File: src/rtl/ulpi_rxcmd_monitor_pkg.sv
// Shared ULPI RXCMD field layout, line/VBUS/event encodings, bus-state encodings and default tick constants.
package ulpi_rxcmd_monitor_pkg;

  localparam int unsigned DEF_RESET_TICKS   = 180;     // 3.0 us SE0 at 60 MHz
  localparam int unsigned DEF_SUSPEND_TICKS = 180000;  // 3.0 ms idle J at 60 MHz
  localparam int unsigned DEF_TMR_W         = 18;
  localparam int unsigned ERR_W             = 16;

  typedef enum logic [1:0] {
    LS_SE0 = 2'b00,
    LS_J   = 2'b01,
    LS_K   = 2'b10,
    LS_SE1 = 2'b11
  } line_state_t;

  typedef enum logic [1:0] {
    VB_SESS_END  = 2'b00,
    VB_SESS_VLD  = 2'b01,
    VB_A_VLD     = 2'b10,
    VB_VALID     = 2'b11
  } vbus_state_t;

  typedef enum logic [1:0] {
    EV_NONE      = 2'b00,
    EV_ACTIVE    = 2'b01,
    EV_HOST_DISC = 2'b10,
    EV_ERROR     = 2'b11
  } rx_event_t;

  typedef enum logic [2:0] {
    ST_DETACHED   = 3'd0,
    ST_ACTIVE     = 3'd1,
    ST_SE0_TIMING = 3'd2,
    ST_IN_RESET   = 3'd3,
    ST_SUSPEND    = 3'd4
  } bus_state_t;

  // RXCMD[6:0] bit positions: [6] id_gnd, [5:4] rx_event, [3:2] vbus, [1:0] line
  typedef struct packed {
    logic        id_gnd;
    rx_event_t   rx_event;
    vbus_state_t vbus;
    line_state_t line;
  } rxcmd_t;

endpackage

File: src/rtl/ulpi_rxcmd_monitor_line_timer.sv
// usb_line_timer: saturating cycle counter with clear/enable and a terminal-count compare.
module usb_line_timer #(
  parameter int unsigned W = 18
) (
  input  logic         clk,
  input  logic         rst,
  input  logic         clr,
  input  logic         en,
  input  logic [W-1:0] term,
  output logic         hit_c
);

  localparam logic [W-1:0] MAX = '1;

  logic [W-1:0] count;

  always_ff @(posedge clk) begin
    if (rst || clr) begin
      count <= '0;
    end else if (en && (count != MAX)) begin
      count <= count + W'(1);
    end
  end

  assign hit_c = (count == term);

endmodule

File: src/rtl/ulpi_rxcmd_monitor.sv
// ULPI RXCMD decoder and USB device bus-state monitor (detach, bus reset, suspend, resume).
// Optional RX error counter built when RXCMD_ERRCNT_EN is defined.
module ulpi_rxcmd_monitor
  import ulpi_rxcmd_monitor_pkg::*;
#(
  parameter int unsigned RESET_TICKS   = DEF_RESET_TICKS,
  parameter int unsigned SUSPEND_TICKS = DEF_SUSPEND_TICKS,
  parameter int unsigned TMR_W         = DEF_TMR_W
) (
  input  logic             CLK_60M,
  input  logic             RST_USB,
  input  logic [7:0]       RXCMD,
  input  logic             RXCMD_VALID,
  output logic [1:0]       LINE_STATE,
  output logic [1:0]       VBUS_STATE,
  output logic             RX_ACTIVE,
  output logic             RX_ERROR,
  output logic             HOST_DISC,
  output logic             ID_GND,
  output logic             ATTACHED,
  output logic             BUS_RESET,
  output logic             RESET_ACTIVE,
  output logic             SUSPENDED,
  output logic             RESUME,
  output logic             LINE_CHANGE,
  output logic [ERR_W-1:0] ERR_CNT
);

  rxcmd_t     cmd;
  bus_state_t state;
  bus_state_t nxt_state;
  logic       bus_reset_c;
  logic       resume_c;
  logic       run_c;
  logic       hit_c;
  logic [TMR_W-1:0] term;
  logic       unused_alt_int;

  assign cmd            = rxcmd_t'(RXCMD[6:0]);
  assign unused_alt_int = RXCMD[7];

  // Field capture; LINE_CHANGE compares against the value being replaced
  always_ff @(posedge CLK_60M) begin
    if (RST_USB) begin
      LINE_STATE  <= 2'b00;
      VBUS_STATE  <= 2'b00;
      RX_ACTIVE   <= 1'b0;
      RX_ERROR    <= 1'b0;
      HOST_DISC   <= 1'b0;
      ID_GND      <= 1'b0;
      LINE_CHANGE <= 1'b0;
    end else begin
      LINE_CHANGE <= RXCMD_VALID && (cmd.line != LINE_STATE);
      if (RXCMD_VALID) begin
        LINE_STATE <= cmd.line;
        VBUS_STATE <= cmd.vbus;
        RX_ACTIVE  <= (cmd.rx_event == EV_ACTIVE) || (cmd.rx_event == EV_ERROR);
        RX_ERROR   <= (cmd.rx_event == EV_ERROR);
        HOST_DISC  <= (cmd.rx_event == EV_HOST_DISC);
        ID_GND     <= cmd.id_gnd;
      end
    end
  end

  assign term = (state == ST_SE0_TIMING) ? TMR_W'(RESET_TICKS - 1) : TMR_W'(SUSPEND_TICKS - 1);

  // Next-state from registered fields: detach first, then SE0, then per-state rules
  always_comb begin
    nxt_state   = state;
    bus_reset_c = 1'b0;
    resume_c    = 1'b0;
    run_c       = 1'b0;
    if (VBUS_STATE != VB_VALID) begin
      nxt_state = ST_DETACHED;
    end else if (state == ST_DETACHED) begin
      nxt_state = ST_ACTIVE;
    end else if ((LINE_STATE == LS_SE0) && ((state == ST_ACTIVE) || (state == ST_SUSPEND))) begin
      nxt_state = ST_SE0_TIMING;
    end else begin
      case (state)
        ST_ACTIVE: begin
          run_c = (LINE_STATE == LS_J) && !RX_ACTIVE;
          if (run_c && hit_c) nxt_state = ST_SUSPEND;
        end
        ST_SE0_TIMING: begin
          if (LINE_STATE != LS_SE0) begin
            nxt_state = ST_ACTIVE;
          end else begin
            run_c = 1'b1;
            if (hit_c) begin
              nxt_state   = ST_IN_RESET;
              bus_reset_c = 1'b1;
            end
          end
        end
        ST_IN_RESET: begin
          if (LINE_STATE != LS_SE0) nxt_state = ST_ACTIVE;
        end
        ST_SUSPEND: begin
          if (LINE_STATE == LS_K) begin
            nxt_state = ST_ACTIVE;
            resume_c  = 1'b1;
          end
        end
        default: nxt_state = ST_DETACHED;
      endcase
    end
  end

  always_ff @(posedge CLK_60M) begin
    if (RST_USB) begin
      state        <= ST_DETACHED;
      ATTACHED     <= 1'b0;
      BUS_RESET    <= 1'b0;
      RESET_ACTIVE <= 1'b0;
      SUSPENDED    <= 1'b0;
      RESUME       <= 1'b0;
    end else begin
      state        <= nxt_state;
      ATTACHED     <= (nxt_state != ST_DETACHED);
      BUS_RESET    <= bus_reset_c;
      RESET_ACTIVE <= (nxt_state == ST_IN_RESET);
      SUSPENDED    <= (nxt_state == ST_SUSPEND);
      RESUME       <= resume_c;
    end
  end

  // Idle/SE0 duration; restarts on any state change, line change or loss of the timed condition
  usb_line_timer #(.W(TMR_W)) u_timer (
    .clk   (CLK_60M),
    .rst   (RST_USB),
    .clr   ((nxt_state != state) || LINE_CHANGE || !run_c),
    .en    (run_c),
    .term  (term),
    .hit_c (hit_c)
  );

`ifdef RXCMD_ERRCNT_EN
  logic rx_error_d;

  always_ff @(posedge CLK_60M) begin
    if (RST_USB) begin
      rx_error_d <= 1'b0;
      ERR_CNT    <= '0;
    end else begin
      rx_error_d <= RX_ERROR;
      if (BUS_RESET) begin
        ERR_CNT <= '0;
      end else if (RX_ERROR && !rx_error_d && (ERR_CNT != '1)) begin
        ERR_CNT <= ERR_CNT + ERR_W'(1);
      end
    end
  end
`else
  assign ERR_CNT = '0;
`endif

endmodule

File: config.mk
export PLATFORM = ihp-sg13g2
export DESIGN_NAME = ulpi_rxcmd_monitor
export DESIGN_NICKNAME = d
export VERILOG_FILES = /design/src/rtl/ulpi_rxcmd_monitor_pkg.sv /design/src/rtl/ulpi_rxcmd_monitor_line_timer.sv /design/src/rtl/ulpi_rxcmd_monitor.sv
export SDC_FILE = /design/constraint.sdc
export NUM_CORES = 1
export LEC_CHECK = 0
export ABC_AREA = 1
export BUFFER_PORTS_ARGS = -buffer_cell sg13g2_buf_2
export CORE_MARGIN = 20
export CORE_UTILIZATION = 60
export CTS_CLUSTER_SIZE = 7
export DETAILED_ROUTE_END_ITERATION = 8
export PLACE_DENSITY = 0.93
export SYNTH_ARGS = -nofsm -noshare
export SYNTH_HDL_FRONTEND = slang
export SYNTH_SLANG_ARGS = --single-unit
File: constraint.sdc
create_clock -name CLK_60M -period 3 [get_ports CLK_60M]
set_input_delay 0.6 -clock CLK_60M [delete_from_list [all_inputs] [get_ports CLK_60M]]
set_output_delay 0.6 -clock CLK_60M [all_outputs]
set_load 0.02 [all_outputs]
-- Yosys cells after proc, flatten, opt, wreduce, memory -nomap -nowiden
Index checks and enable logic that the tools add are counted.
- register bits: 35
- input bits: 11
- output and inout port bits: 30
- logic and storage cells: 68
- $add $sub $neg: 1
- equality and inequality tests: 16
- muxes and demuxes: 17
- bitwise operators: 2
- reductions and logical operators: 18
- operators with widths (operator ; count):
    3-bit two-way mux ; 8
    18-bit by 1-bit adder with 18-bit output, second input constant ; 1
    18-bit == test ; 1
    18-bit two-way mux ; 1
    18-bit != test, second input constant ; 1
    3-bit one-hot mux with 4 select lines ; 1
    3-bit by 2-bit == test with 1-bit output, second input constant ; 3
    2-bit == test, second input constant ; 3
    3-bit == test, second input constant ; 2
    1-bit two-way mux ; 6
    6-bit OR reduction ; 1
    1-bit logical AND ; 5
    1-bit logical OR ; 5
    5-bit OR reduction ; 1
    2-bit by 1-bit == test with 1-bit output, second input constant ; 2
    3-bit by 1-bit == test with 1-bit output, second input constant ; 1
    3-bit zero test ; 1
    3-bit != test ; 1
    3-bit nonzero test ; 1
    1-bit zero test ; 2
    2-bit zero test ; 1
    2-bit != test ; 1
    2-bit != test, second input constant ; 1
    1-bit NOT ; 2
    2 further kinds ; 2

-- Longest topological paths before layout
Gate-level depths: netlist (run 1).
- word-level depth: 13
- mapped depth: 15
- gate-level depth less buffers: 15

-- Hierarchy
From an unflattened synthesis (run 1), not the netlist that was laid out.
- cells, all modules: 279
- area total of the unflattened synthesis: 3839.2 um^2
- modules (own cells, without submodules) (module ; instances ; cells an instance ; area an instance (um^2) ; sequential area each (um^2)):
    usb_line_timer ; 1 ; 161 ; 2220.8 ; 881.8
    ulpi_rxcmd_monitor ; 1 ; 118 ; 1618.4 ; 783.8

-- Least setup slack after synthesis (run 1)
OpenSTA, ideal clock, no wires.
- kind: reg2reg
- start: reg u_timer.count[1]
- end: reg u_timer.count[15]
- library setup time: 0.128 ns
- data arrival time: 1.278 ns
- data required time: 2.872 ns
- setup slack: 1.594 ns
- cell stages (with the launch flop): 13
- buffers on the path: 2
- period minus slack after synthesis: 1.406 ns
- path through: dfrbpq_1 nand2_2 nor2_2 nand4_1 nor3_2 nand3_1 nor3_2 nand3_1 buf_4 nand2_2 buf_8 nand2_2 a21oi_2
- word-level cells in the longest chain between the ends: 11
- elaborated cells between the ends (all ways): 16
- those cells by class: add/sub: 1; eq/ne: 3; mux: 7; reduce/logical: 5
- ends and longest elaborated chain (what ; line ; source):
    start, declared ; ulpi_rxcmd_monitor_line_timer.sv:15 ; logic [W-1:0] count;
    start signal, assigned ; ulpi_rxcmd_monitor_line_timer.sv:21 ; count <= count + W'(1);
    18-bit == test ; ulpi_rxcmd_monitor_line_timer.sv:25 ; assign hit_c = (count == term);
    3-bit two-way mux or 1-bit logical AND (tied branches) ; ulpi_rxcmd_monitor.sv:90, ulpi_rxcmd_monitor.sv:83 ;
    3-bit two-way mux (on tied branches) ; ulpi_rxcmd_monitor.sv:86, ulpi_rxcmd_monitor.sv:83 ;
    3-bit one-hot mux with 4 select lines ; ulpi_rxcmd_monitor.sv:80 ; case (state)
    3-bit two-way mux ; ulpi_rxcmd_monitor.sv:77 ; end else if ((LINE_STATE == LS_SE0) && ((state == ST_ACTIVE) || (state == ST_SUSPEND))) begin
    3-bit two-way mux ; ulpi_rxcmd_monitor.sv:75 ; end else if (state == ST_DETACHED) begin
    3-bit two-way mux ; ulpi_rxcmd_monitor.sv:73 ; if (VBUS_STATE != VB_VALID) begin
    3-bit != test ; ulpi_rxcmd_monitor.sv:132 ; .clr ((nxt_state != state) || LINE_CHANGE || !run_c),
    1-bit logical OR (2 in a row) ; ulpi_rxcmd_monitor.sv:132 ;
    1-bit logical OR ; ulpi_rxcmd_monitor_line_timer.sv:18 ; if (rst || clr) begin
Parallel ways exist; a longest one is shown, timed or not.
A chain may end at the register's enable or synchronous reset.

-- Final worst setup path (run 1)
- start: reg u_timer.count[2]
- end: reg u_timer.count[10]
The elaborated chain is that of the path after synthesis.

==> results of run 1 <==
[power groups by stage]
stage	clock [mW]	sequential [mW]	combinational, mW
3_3_place_gp	0	0.631	0.0415
6_report	0.229	0.624	0.0446
4_1_cts	0.236	0.624	0.0430
3_5_place_dp	0	0.632	0.0427
5_1_grt	0.252	0.624	0.0500
2_1_floorplan	0	0.635	0.0283
[layer usage]
metal   vias to the layer above  track usage
Metal1                      985            -
Metal2                      780        0.190
Metal3                       49       0.0969
Metal4                        0            0
Metal5                        -            0
[worst max-delay path by stage]
stage,end,slack [ps]
after detailed placement,u_timer.count[14],1200
after CTS,u_timer.count[14],1180
after global placement,u_timer.count[14],1230
final,u_timer.count[10],1170
after global routing,u_timer.count[10],1010
after floorplan,u_timer.count[15],1590
[registers in the layout, indices dropped and copies added, names as in the netlist]
register       cells
RX_ERROR           1
RESUME             1
ATTACHED           1
RX_ACTIVE          1
HOST_DISC          1
ID_GND             1
SUSPENDED          1
LINE_CHANGE        1
BUS_RESET          1
u_timer.count     18
state              2
LINE_STATE         2
RESET_ACTIVE       1
VBUS_STATE         2
[synthesized netlist by cell type (4+ instances only)]
cell type	n	area (um^2)
nand2b_1	4	36.3
nor2_1	37	269
nor2b_1	7	63.5
dfrbpq_1	34	1670
nand2_2	6	65.3
nor2b_2	8	102
a21oi_1	19	172
nand3_1	23	209
buf_1	18	131
inv_1	36	196
nand2_1	47	341
nor3_1	7	63.5
o21ai_1	12	109
[through the flow]
step	util	total power [mW]	setup WS, ps
floorplan	-	0.663	1590
global placement	0.699	0.673	1230
detailed placement	0.699	0.674	1200
CTS	0.727	0.903	1180
global route	0.727	0.927	1010
finish	0.727	0.898	1170
[kinds of logic (layout without fill, tap and decap cells)]
logic type,count (synthesis),count (layout),synth area share
xor gates and xnor gates,5,5,0.0195
DFF,34,34,0.448
and+or+nand+nor,148,148,0.338
other,2,50,0.00390
AOI/OAI and AO/OA,34,34,0.0868
buffers and inverters,57,81,0.104
[worst reg2reg max path, stage by stage, from the launching register on]
cell	delay, ps
dfrbpq_1	220
nand2_1	100
nor2_2	90
nand4_1	180
nor3_2	160
nand3_1	170
nor3_2	120
nand3_1	130
buf_1	170
buf_1	180
nand3_1	60
nand2_1	60
nor2_1	60
[layout by cell type (no fill, tap or decap), drive strengths merged]
cell,count
nand4,2
nand2,53
and2,1
dfrbpq,34
xor2,2
tielo,16
o21ai,12
nor3,9
a21o,1
nor2b,15
inv,42
nor2,38
nand2b,4
a21oi,21
nand3,23
nor4,3
tiehi,34
buf,39
xnor2,3
[area by class of cell]
cell class                 count  share of cell area
clock buffer                   9              0.0304
timing repair buffer          30              0.0604
sequential                    34               0.388
multi-input combinational    187               0.384
inverter                      36              0.0456
tie                           50              0.0844
clock inverter                 6             0.00760
==> impl_metrics.toml, run 1 <==
[placement]
dpl.cell_count = 337
hpwl_um = 5190
post_dp_cell_area_um2 = 4140
gp_congestion = 0.502
portBuffers = 23

[critical_path]
cp_num_buf_inv = 2
max_stage_delay_ps = 220
crit_slowest_cell = "dfrbpq_1"
cp_top_family = "simple AND/OR/NAND/NOR gates"
crit_arrival_ps = 1930
reg2reg_slack_ps = 1170
worstReg2RegStart = "u_timer.count[2]"
required_ps = 3100
crit_chain = "nand2_1, nor2_2, nand4_1, nor3_2, nand3_1, nor3_2, nand3_1, buf_1, buf_1, nand3_1, nand2_1, nor2_1"
regToRegEndpoint = "u_timer.count[10]"
crit_start = "u_timer.count[2]"
path_common_cell = "nand3_1"
cp-start-kind = "register"
rr_worst_depth = 12
worst-path-stages = 12
critPathCaptureType = "register"
crit_type = "reg2reg"
cp_max_fo = 8

[routing]
wl_metal4_um = 241
wirelength_um = 6550
drtIter0Drc = 77
dr.pass1.iters = 4
top_layer_used = "Metal4"
via_count = 1814
drc = 0
ant_nets = 0
dr_wl_metal3_um = 2750
avgRoutedWirePerCell_um = 18.6
route.layer.metal2.wl_um = 3570
vias_per_cell = 5.15

[clock_tree]
tritoncts = "done"
htree_levels = 3
cts.path.max_buffers = 2
clkSinkCount = 34
clk_latency_ps = 230
postCtsSetupBuffers = 0
clockRootBuffer = "buf_4"
cts.repair.resized = 0
hold_buffers = 0
numCtsBuffers = 9
clk_pin_slew_worst_paths_ps = 40

[floorplan]
start_util = 0.629
taps = 0
dieWidth_um = 119
io_pins = 41
die_h_um = 119
rows = 20
coreArea_um2 = 5910
dieArea_um2 = 14100

[power_and_ir_drop]
p_int_uw = 749
p_leak_nw = 116
pwr-share-clk = 0.255
netSwitchingPower_uw = 149
power_density_nw_per_um2 = 209
ir_drop_uv = 3990
combPwrFrac = 0.050
seq_power_share = 0.695
p_sw_frac = 0.166

[finish]
regArea_um2 = 1670
area_delta_synth_final_pct = 15.6
multi_input_area_um2 = 1650
final_cell_area_um2 = 4300
n_fill_cell = 302
fin_cells = 352
drive_gt1_frac = 0.145
layout.nets = 359
diodes = 0

[sta]
slew_headroom = 0.865
finalClockSkew_ps = 8.46
final_max_slew_viol_count = 0
fin_crit_sh = 0.609
max_freq_mhz = 547
finalSetupViolCount = 0
setup-tns-final_ps = 0
min_period_ps = 1830
rsz0062_at_grt = "false"
hold_viol = 0
fin_hold_ws_ps = 312
worstMarginPinSlew_ps = 340
drv_fanout = 0

[job]
max-cap-violations = 0

[worst_hold_path]
holdPathStages = 2
holdPathEnd = "u_timer.count[16]"
hp-start = "u_timer.count[16]"
min_path_type = "reg2reg"

[global_routing]
grt_pass1_vias = 1742
gr-total-overflow = 0
grt_pass1_wl_um = 10600
antenna_found_initial = 0
grt_usage = 0.0686
grt_max_degree = 9

[synthesis]
syn-cell-area_um2 = 3720
ys_ff_latch = 34
avgSynthCellArea_um2 = 13.3
synth_cells = 280
ys.flop_type = "dfrbpq_1"
ys_warn_count = 1
synthDistinctLibCells = 26
ys_seq_area_frac = 0.448

[status]
status = "completed"
No activity file was read; power rests on OpenSTA's default activity.
==> run 2: changes to the inputs <==
--- a/config.mk
+++ b/config.mk
@@ -8,10 +8,10 @@
 export ABC_AREA = 1
 export BUFFER_PORTS_ARGS = -buffer_cell sg13g2_buf_2
 export CORE_MARGIN = 20
-export CORE_UTILIZATION = 60
+export CORE_UTILIZATION = 56
 export CTS_CLUSTER_SIZE = 7
 export DETAILED_ROUTE_END_ITERATION = 8
-export PLACE_DENSITY = 0.93
+export PLACE_DENSITY = 0.88
 export SYNTH_ARGS = -nofsm -noshare
 export SYNTH_HDL_FRONTEND = slang
 export SYNTH_SLANG_ARGS = --single-unit
==> constraint.sdc (replaced) <==
create_clock -name CLK_60M -period 1.8 [get_ports CLK_60M]
set_input_delay 0.36 -clock CLK_60M [delete_from_list [all_inputs] [get_ports CLK_60M]]
set_output_delay 0.36 -clock CLK_60M [all_outputs]
set_load 0.02 [all_outputs]
==> run 2 against run 1 <==
Clock skew shrank 3.3 ps. Flip-flop and latch count is the same. Worst setup slack lost 1100 ps. Cell area grew 1.6%. Core utilization shrank 1.5 points. Critical path type unchanged. Clock-buffer cell count is the same. Register-to-register slack lost 1100 ps. Maximum frequency grew 8.6%.
==> impl_metrics.toml, run 2 (synthesis gave the netlist of run 1 again) <==
[global_routing]
grt_usage = 0.0638
grt_pass1_vias = 1812
gr-total-overflow = 0
antenna_found_initial = 0
grt_pass1_wl_um = 10300
grt_max_degree = 9

[placement]
gp_congestion = 0.493
hpwl_um = 5190
portBuffers = 23
place_ws_ps = 107

[routing]
drc = 0
dr.pass1.iters = 4
drtIter0Drc = 117
ant_nets = 0
wirelength_um = 6450
vias_per_cell = 5.11
via_count = 1836
avgRoutedWirePerCell_um = 18.0

[clock_tree]
hold_buffers = 0
cts.path.max_buffers = 2
clk_latency_ps = 220
htree_levels = 3
clockRootBuffer = "buf_4"
tritoncts = "done"
clk_pin_slew_worst_paths_ps = 40
numCtsBuffers = 9
clkSinkCount = 34

[sta]
finalClockSkew_ps = 5.21
setup_ws_ps = 117
hold_viol = 0
min_period_ps = 1680
fin_crit_sh = 0.935
final_max_slew_viol_count = 0
drv_fanout = 0
max_freq_mhz = 594
slew_headroom = 0.908
setup-tns-final_ps = 0
finalSetupViolCount = 0
worstMarginPinSlew_ps = 231

[critical_path]
crit_arrival_ps = 1790
critPathCaptureType = "register"
cp_top_family = "simple AND/OR/NAND/NOR gates"
crit_chain = "nand2_1, nor2_2, nand4_1, nor3_2, buf_2, nand2_1, nor2b_1, nand2_1, inv_1, nand2_1, nor2_1, nor2b_2, nor2b_2, nor2_1"
required_ps = 1900
crit_slowest_cell = "dfrbpq_1"
crit_type = "reg2reg"
cp-start-kind = "register"
path_common_cell = "nand2_1"
max_stage_delay_ps = 220
cp_max_fo = 4
cp_num_buf_inv = 2

[status]
status = "completed"

[power_and_ir_drop]
p_leak_nw = 125
power_mw = 1.48
power_density_nw_per_um2 = 340
ir_drop_uv = 9390

[job]
max-cap-violations = 0

[worst_hold_path]
min_path_type = "in2reg"

[finish]
final_common_cell = "nand2_1"
largest_reg_flops = 18
layout.nets = 366
area_delta_synth_final_pct = 17.4
final_cell_mix = "nand2_1, inv_1, nor2_1"
drive_gt1_frac = 0.159
regMostFlops = "u_timer.count"
diodes = 0

[floorplan]
die_h_um = 122
io_pins = 41
taps = 0
start_util = 0.607
dieWidth_um = 122
coreArea_um2 = 6130
rows = 20
dieArea_um2 = 14800
==> run 2: changes by cell type in the layout (fill, tap and decap cells not counted) <==
cell | previous run | this run
inv_1 | 42 | 41
inv_2 | 0 | 1
buf_4 | 9 | 10
buf_2 | 23 | 27
buf_1 | 7 | 9
==> run 2: timing repair <==
item	CTS	global route
setup buffers	0	3
endpoints found under the setup margin	0	14
gates resized for setup	0	3
==> run 2: worst paths after layout <==
check / slack, ps / start / depth (start not counted) / end
worst min register to register: 320 / HOST_DISC / 2 / HOST_DISC
worst max register to register: 120 / u_timer.count[2] / 14 / u_timer.count[14]
worst max-delay path: 120 / u_timer.count[2] / 14 / u_timer.count[14]
worst min-delay path: 300 / RST_USB / 2 / SUSPENDED
==> run 2: cell type report <==
class	instances	area, um^2
fillers	319	1770
flip-flops and latches	34	1670
multi-input cells	187	1650
tie cells	50	363
repair buffers	37	325
inverters	36	198
clock buffers	9	131
clock inverters	6	32.7
==> run 2: metrics by stage <==
stage | instance area (um^2) | instances | hold slack [ps] | utilization
after floorplan | 4070 | 328 | 280 | -
after global placement | 4170 | 341 | 299 | 0.680
after detailed placement | 4170 | 341 | 298 | 0.680
after CTS | 4340 | 356 | 296 | 0.707
after global routing | 4370 | 359 | 286 | 0.712
final | 4370 | 359 | 303 | 0.712
==> run 2: report_power, final <==
part           total, mW  switching [mW]  internal [mW]
clock network      0.369           0.176          0.193
logic             0.0740          0.0531         0.0208
registers           1.04         0.00617           1.03
==> run 2: per-layer routing <==
| layer | vias up | track usage | routed length [um] |
|---|---|---|---|
| Metal1 | 1002 | - | - |
| Metal2 | 780 | 0.161 | 3460 |
| Metal3 | 54 | 0.100 | 2780 |
| Metal4 | 0 | 0.00164 | 212 |
| Metal5 | - | 0 | 0 |
==> run 3: changes to the inputs <==
--- a/config.mk
+++ b/config.mk
@@ -11,6 +11,7 @@
 export CORE_UTILIZATION = 56
 export CTS_CLUSTER_SIZE = 7
 export DETAILED_ROUTE_END_ITERATION = 8
+export MAX_ROUTING_LAYER = Metal4
 export PLACE_DENSITY = 0.88
 export SYNTH_ARGS = -nofsm -noshare
 export SYNTH_HDL_FRONTEND = slang
==> run 3 against run 2 <==
Maximum frequency rose by 0.44%. Sequential share of layout area did not move. Via count fell by 0.11%. Flip-flop and latch count did not move. Sequential power barely moved. First-iteration DRC count fell by 27%. Cell area did not move. Die area did not move. Combinational power barely moved. Routed wire length rose by 0.42%. Global-route usage rose by 2.5 points. Hold slack barely moved. Largest power group unchanged.
==> impl_metrics.toml, run 3 (synthesis gave the netlist of run 1 again) <==
[finish]
regMostFlops = "u_timer.count"
multi_input_area_um2 = 1650
n_fill_cell = 319
drive_gt1_frac = 0.159
diodes = 0
final_core_util = 0.712
fin_cells = 359
regArea_um2 = 1670
largest_reg_flops = 18
final_cell_mix = "nand2_1, inv_1, nor2_1"
layout.nets = 366
final_common_cell = "nand2_1"
area_delta_synth_final_pct = 17.4

[critical_path]
cp-start-kind = "register"
required_ps = 1900
crit_chain = "nand2_1, nor2_2, nand4_1, nor3_2, buf_2, nand2_1, nor2b_1, nand2_1, inv_1, nand2_1, nor2_1, nor2b_2, nor2b_2, nor2_1"
crit_arrival_ps = 1780
worstReg2RegStart = "u_timer.count[2]"
path_common_cell = "nand2_1"
rr_worst_depth = 14
reg2reg_slack_ps = 120
max_stage_delay_ps = 210
cp_max_fo = 4
regToRegEndpoint = "u_timer.count[14]"
crit_slowest_cell = "dfrbpq_1"
crit_type = "reg2reg"
critPathCaptureType = "register"

[clock_tree]
tritoncts = "done"
clockRootBuffer = "buf_4"
cts.path.max_buffers = 2
clkSinkCount = 34
clk_pin_slew_worst_paths_ps = 40
numCtsBuffers = 9
htree_levels = 3
clk_latency_ps = 220
hold_buffers = 0

[global_routing]
grt_pass1_vias = 1830
grt_usage = 0.0887
grt_max_degree = 9
antenna_found_initial = 0
gr-total-overflow = 0
grt_pass1_wl_um = 10300

[routing]
wirelength_um = 6480
dr_wl_metal3_um = 2810
avgRoutedWirePerCell_um = 18.0
drc = 0
drtIter0Drc = 85
vias_per_cell = 5.11
dr.pass1.iters = 4
ant_nets = 0
route.layer.metal2.wl_um = 3500
wl_metal4_um = 170
via_count = 1834

[worst_hold_path]
min_path_type = "in2reg"
holdPathEnd = "SUSPENDED"
hp-start = "RST_USB"
holdPathStages = 2

[sta]
worstMarginPinSlew_ps = 229
min_period_ps = 1680
final_max_slew_viol_count = 0
slew_headroom = 0.909
drv_fanout = 0
hold_viol = 0
max_freq_mhz = 597
finalSetupViolCount = 0
finalClockSkew_ps = 5.52
fin_crit_sh = 0.931

[power_and_ir_drop]
power_density_nw_per_um2 = 340
p_leak_nw = 125
ir_drop_uv = 9410

[floorplan]
dieArea_um2 = 14800
io_pins = 41
coreArea_um2 = 6130
dieWidth_um = 122
start_util = 0.607
die_h_um = 122
taps = 0
rows = 20

[placement]
gp_congestion = 0.607
hpwl_um = 5190
portBuffers = 23
dpl.cell_count = 341

[job]
max-cap-violations = 0

[status]
status = "completed"
## run 3: worst max-delay path by stage
stage / slack [ps] / from / cells past startpoint / end
2_1_floorplan: 390 / u_timer.count[1] / 12 / u_timer.count[15]
3_3_place_gp: 140 / u_timer.count[2] / 12 / u_timer.count[14]
3_5_place_dp: 110 / u_timer.count[2] / 12 / u_timer.count[13]
4_1_cts: 80 / u_timer.count[2] / 12 / u_timer.count[13]
5_1_grt: -20 / u_timer.count[2] / 14 / u_timer.count[14]
6_report: 120 / u_timer.count[2] / 14 / u_timer.count[14]
## run 3: worst max-delay path, delay by kind of cell (launching register included)
family	cells	cell delay [ps]
simple gates	12	1180
flops	1	210
buf+inv	2	170
## run 3: where the power goes
group	internal, mW	switching (mW)
logic	0.0208	0.0531
registers	1.03	0.00621
clock network	0.193	0.176
total	1.25	0.236
## run 3: per-stage QoR
stage | hold WS (ps) | worst slack (ps) | setup TNS, ps | cell area (um^2) | total power [mW]
finish | 303 | 125 | 0 | 4370 | 1.48
global route | 286 | -21.7 | -24.6 | 4370 | 1.53
CTS | 296 | 79.3 | 0 | 4340 | 1.49
detailed placement | 298 | 107 | 0 | 4170 | 1.12
global placement | 299 | 144 | 0 | 4170 | 1.12
floorplan | 280 | 394 | 0 | 4070 | 1.11
## run 3: layout make-up
class                           count  area share
Timing Repair Buffer               37      0.0744
Tie cell                           50      0.0831
Clock inverter                      6     0.00748
Multi-Input combinational cell    187       0.378
Inverter                           36      0.0453
Sequential cell                    34       0.382
Clock buffer                        9      0.0299
## run 3: what timing repair did
| action | 4_1_cts | 5_1_grt |
|---|---|---|
| resized for setup | 0 | 3 |
| setup buffers | 0 | 3 |
| setup endpoints to repair | 0 | 14 |
## run 3: layer usage
| layer | track usage | part of all wire | vias to the layer above |
|---|---|---|---|
| Metal3 | 0.100 | 0.43 | 43 |
| Metal4 | 0.00164 | 0.026 | 0 |
| Metal5 | - | 0 | - |
| Metal1 | - | - | 999 |
| Metal2 | 0.160 | 0.54 | 792 |
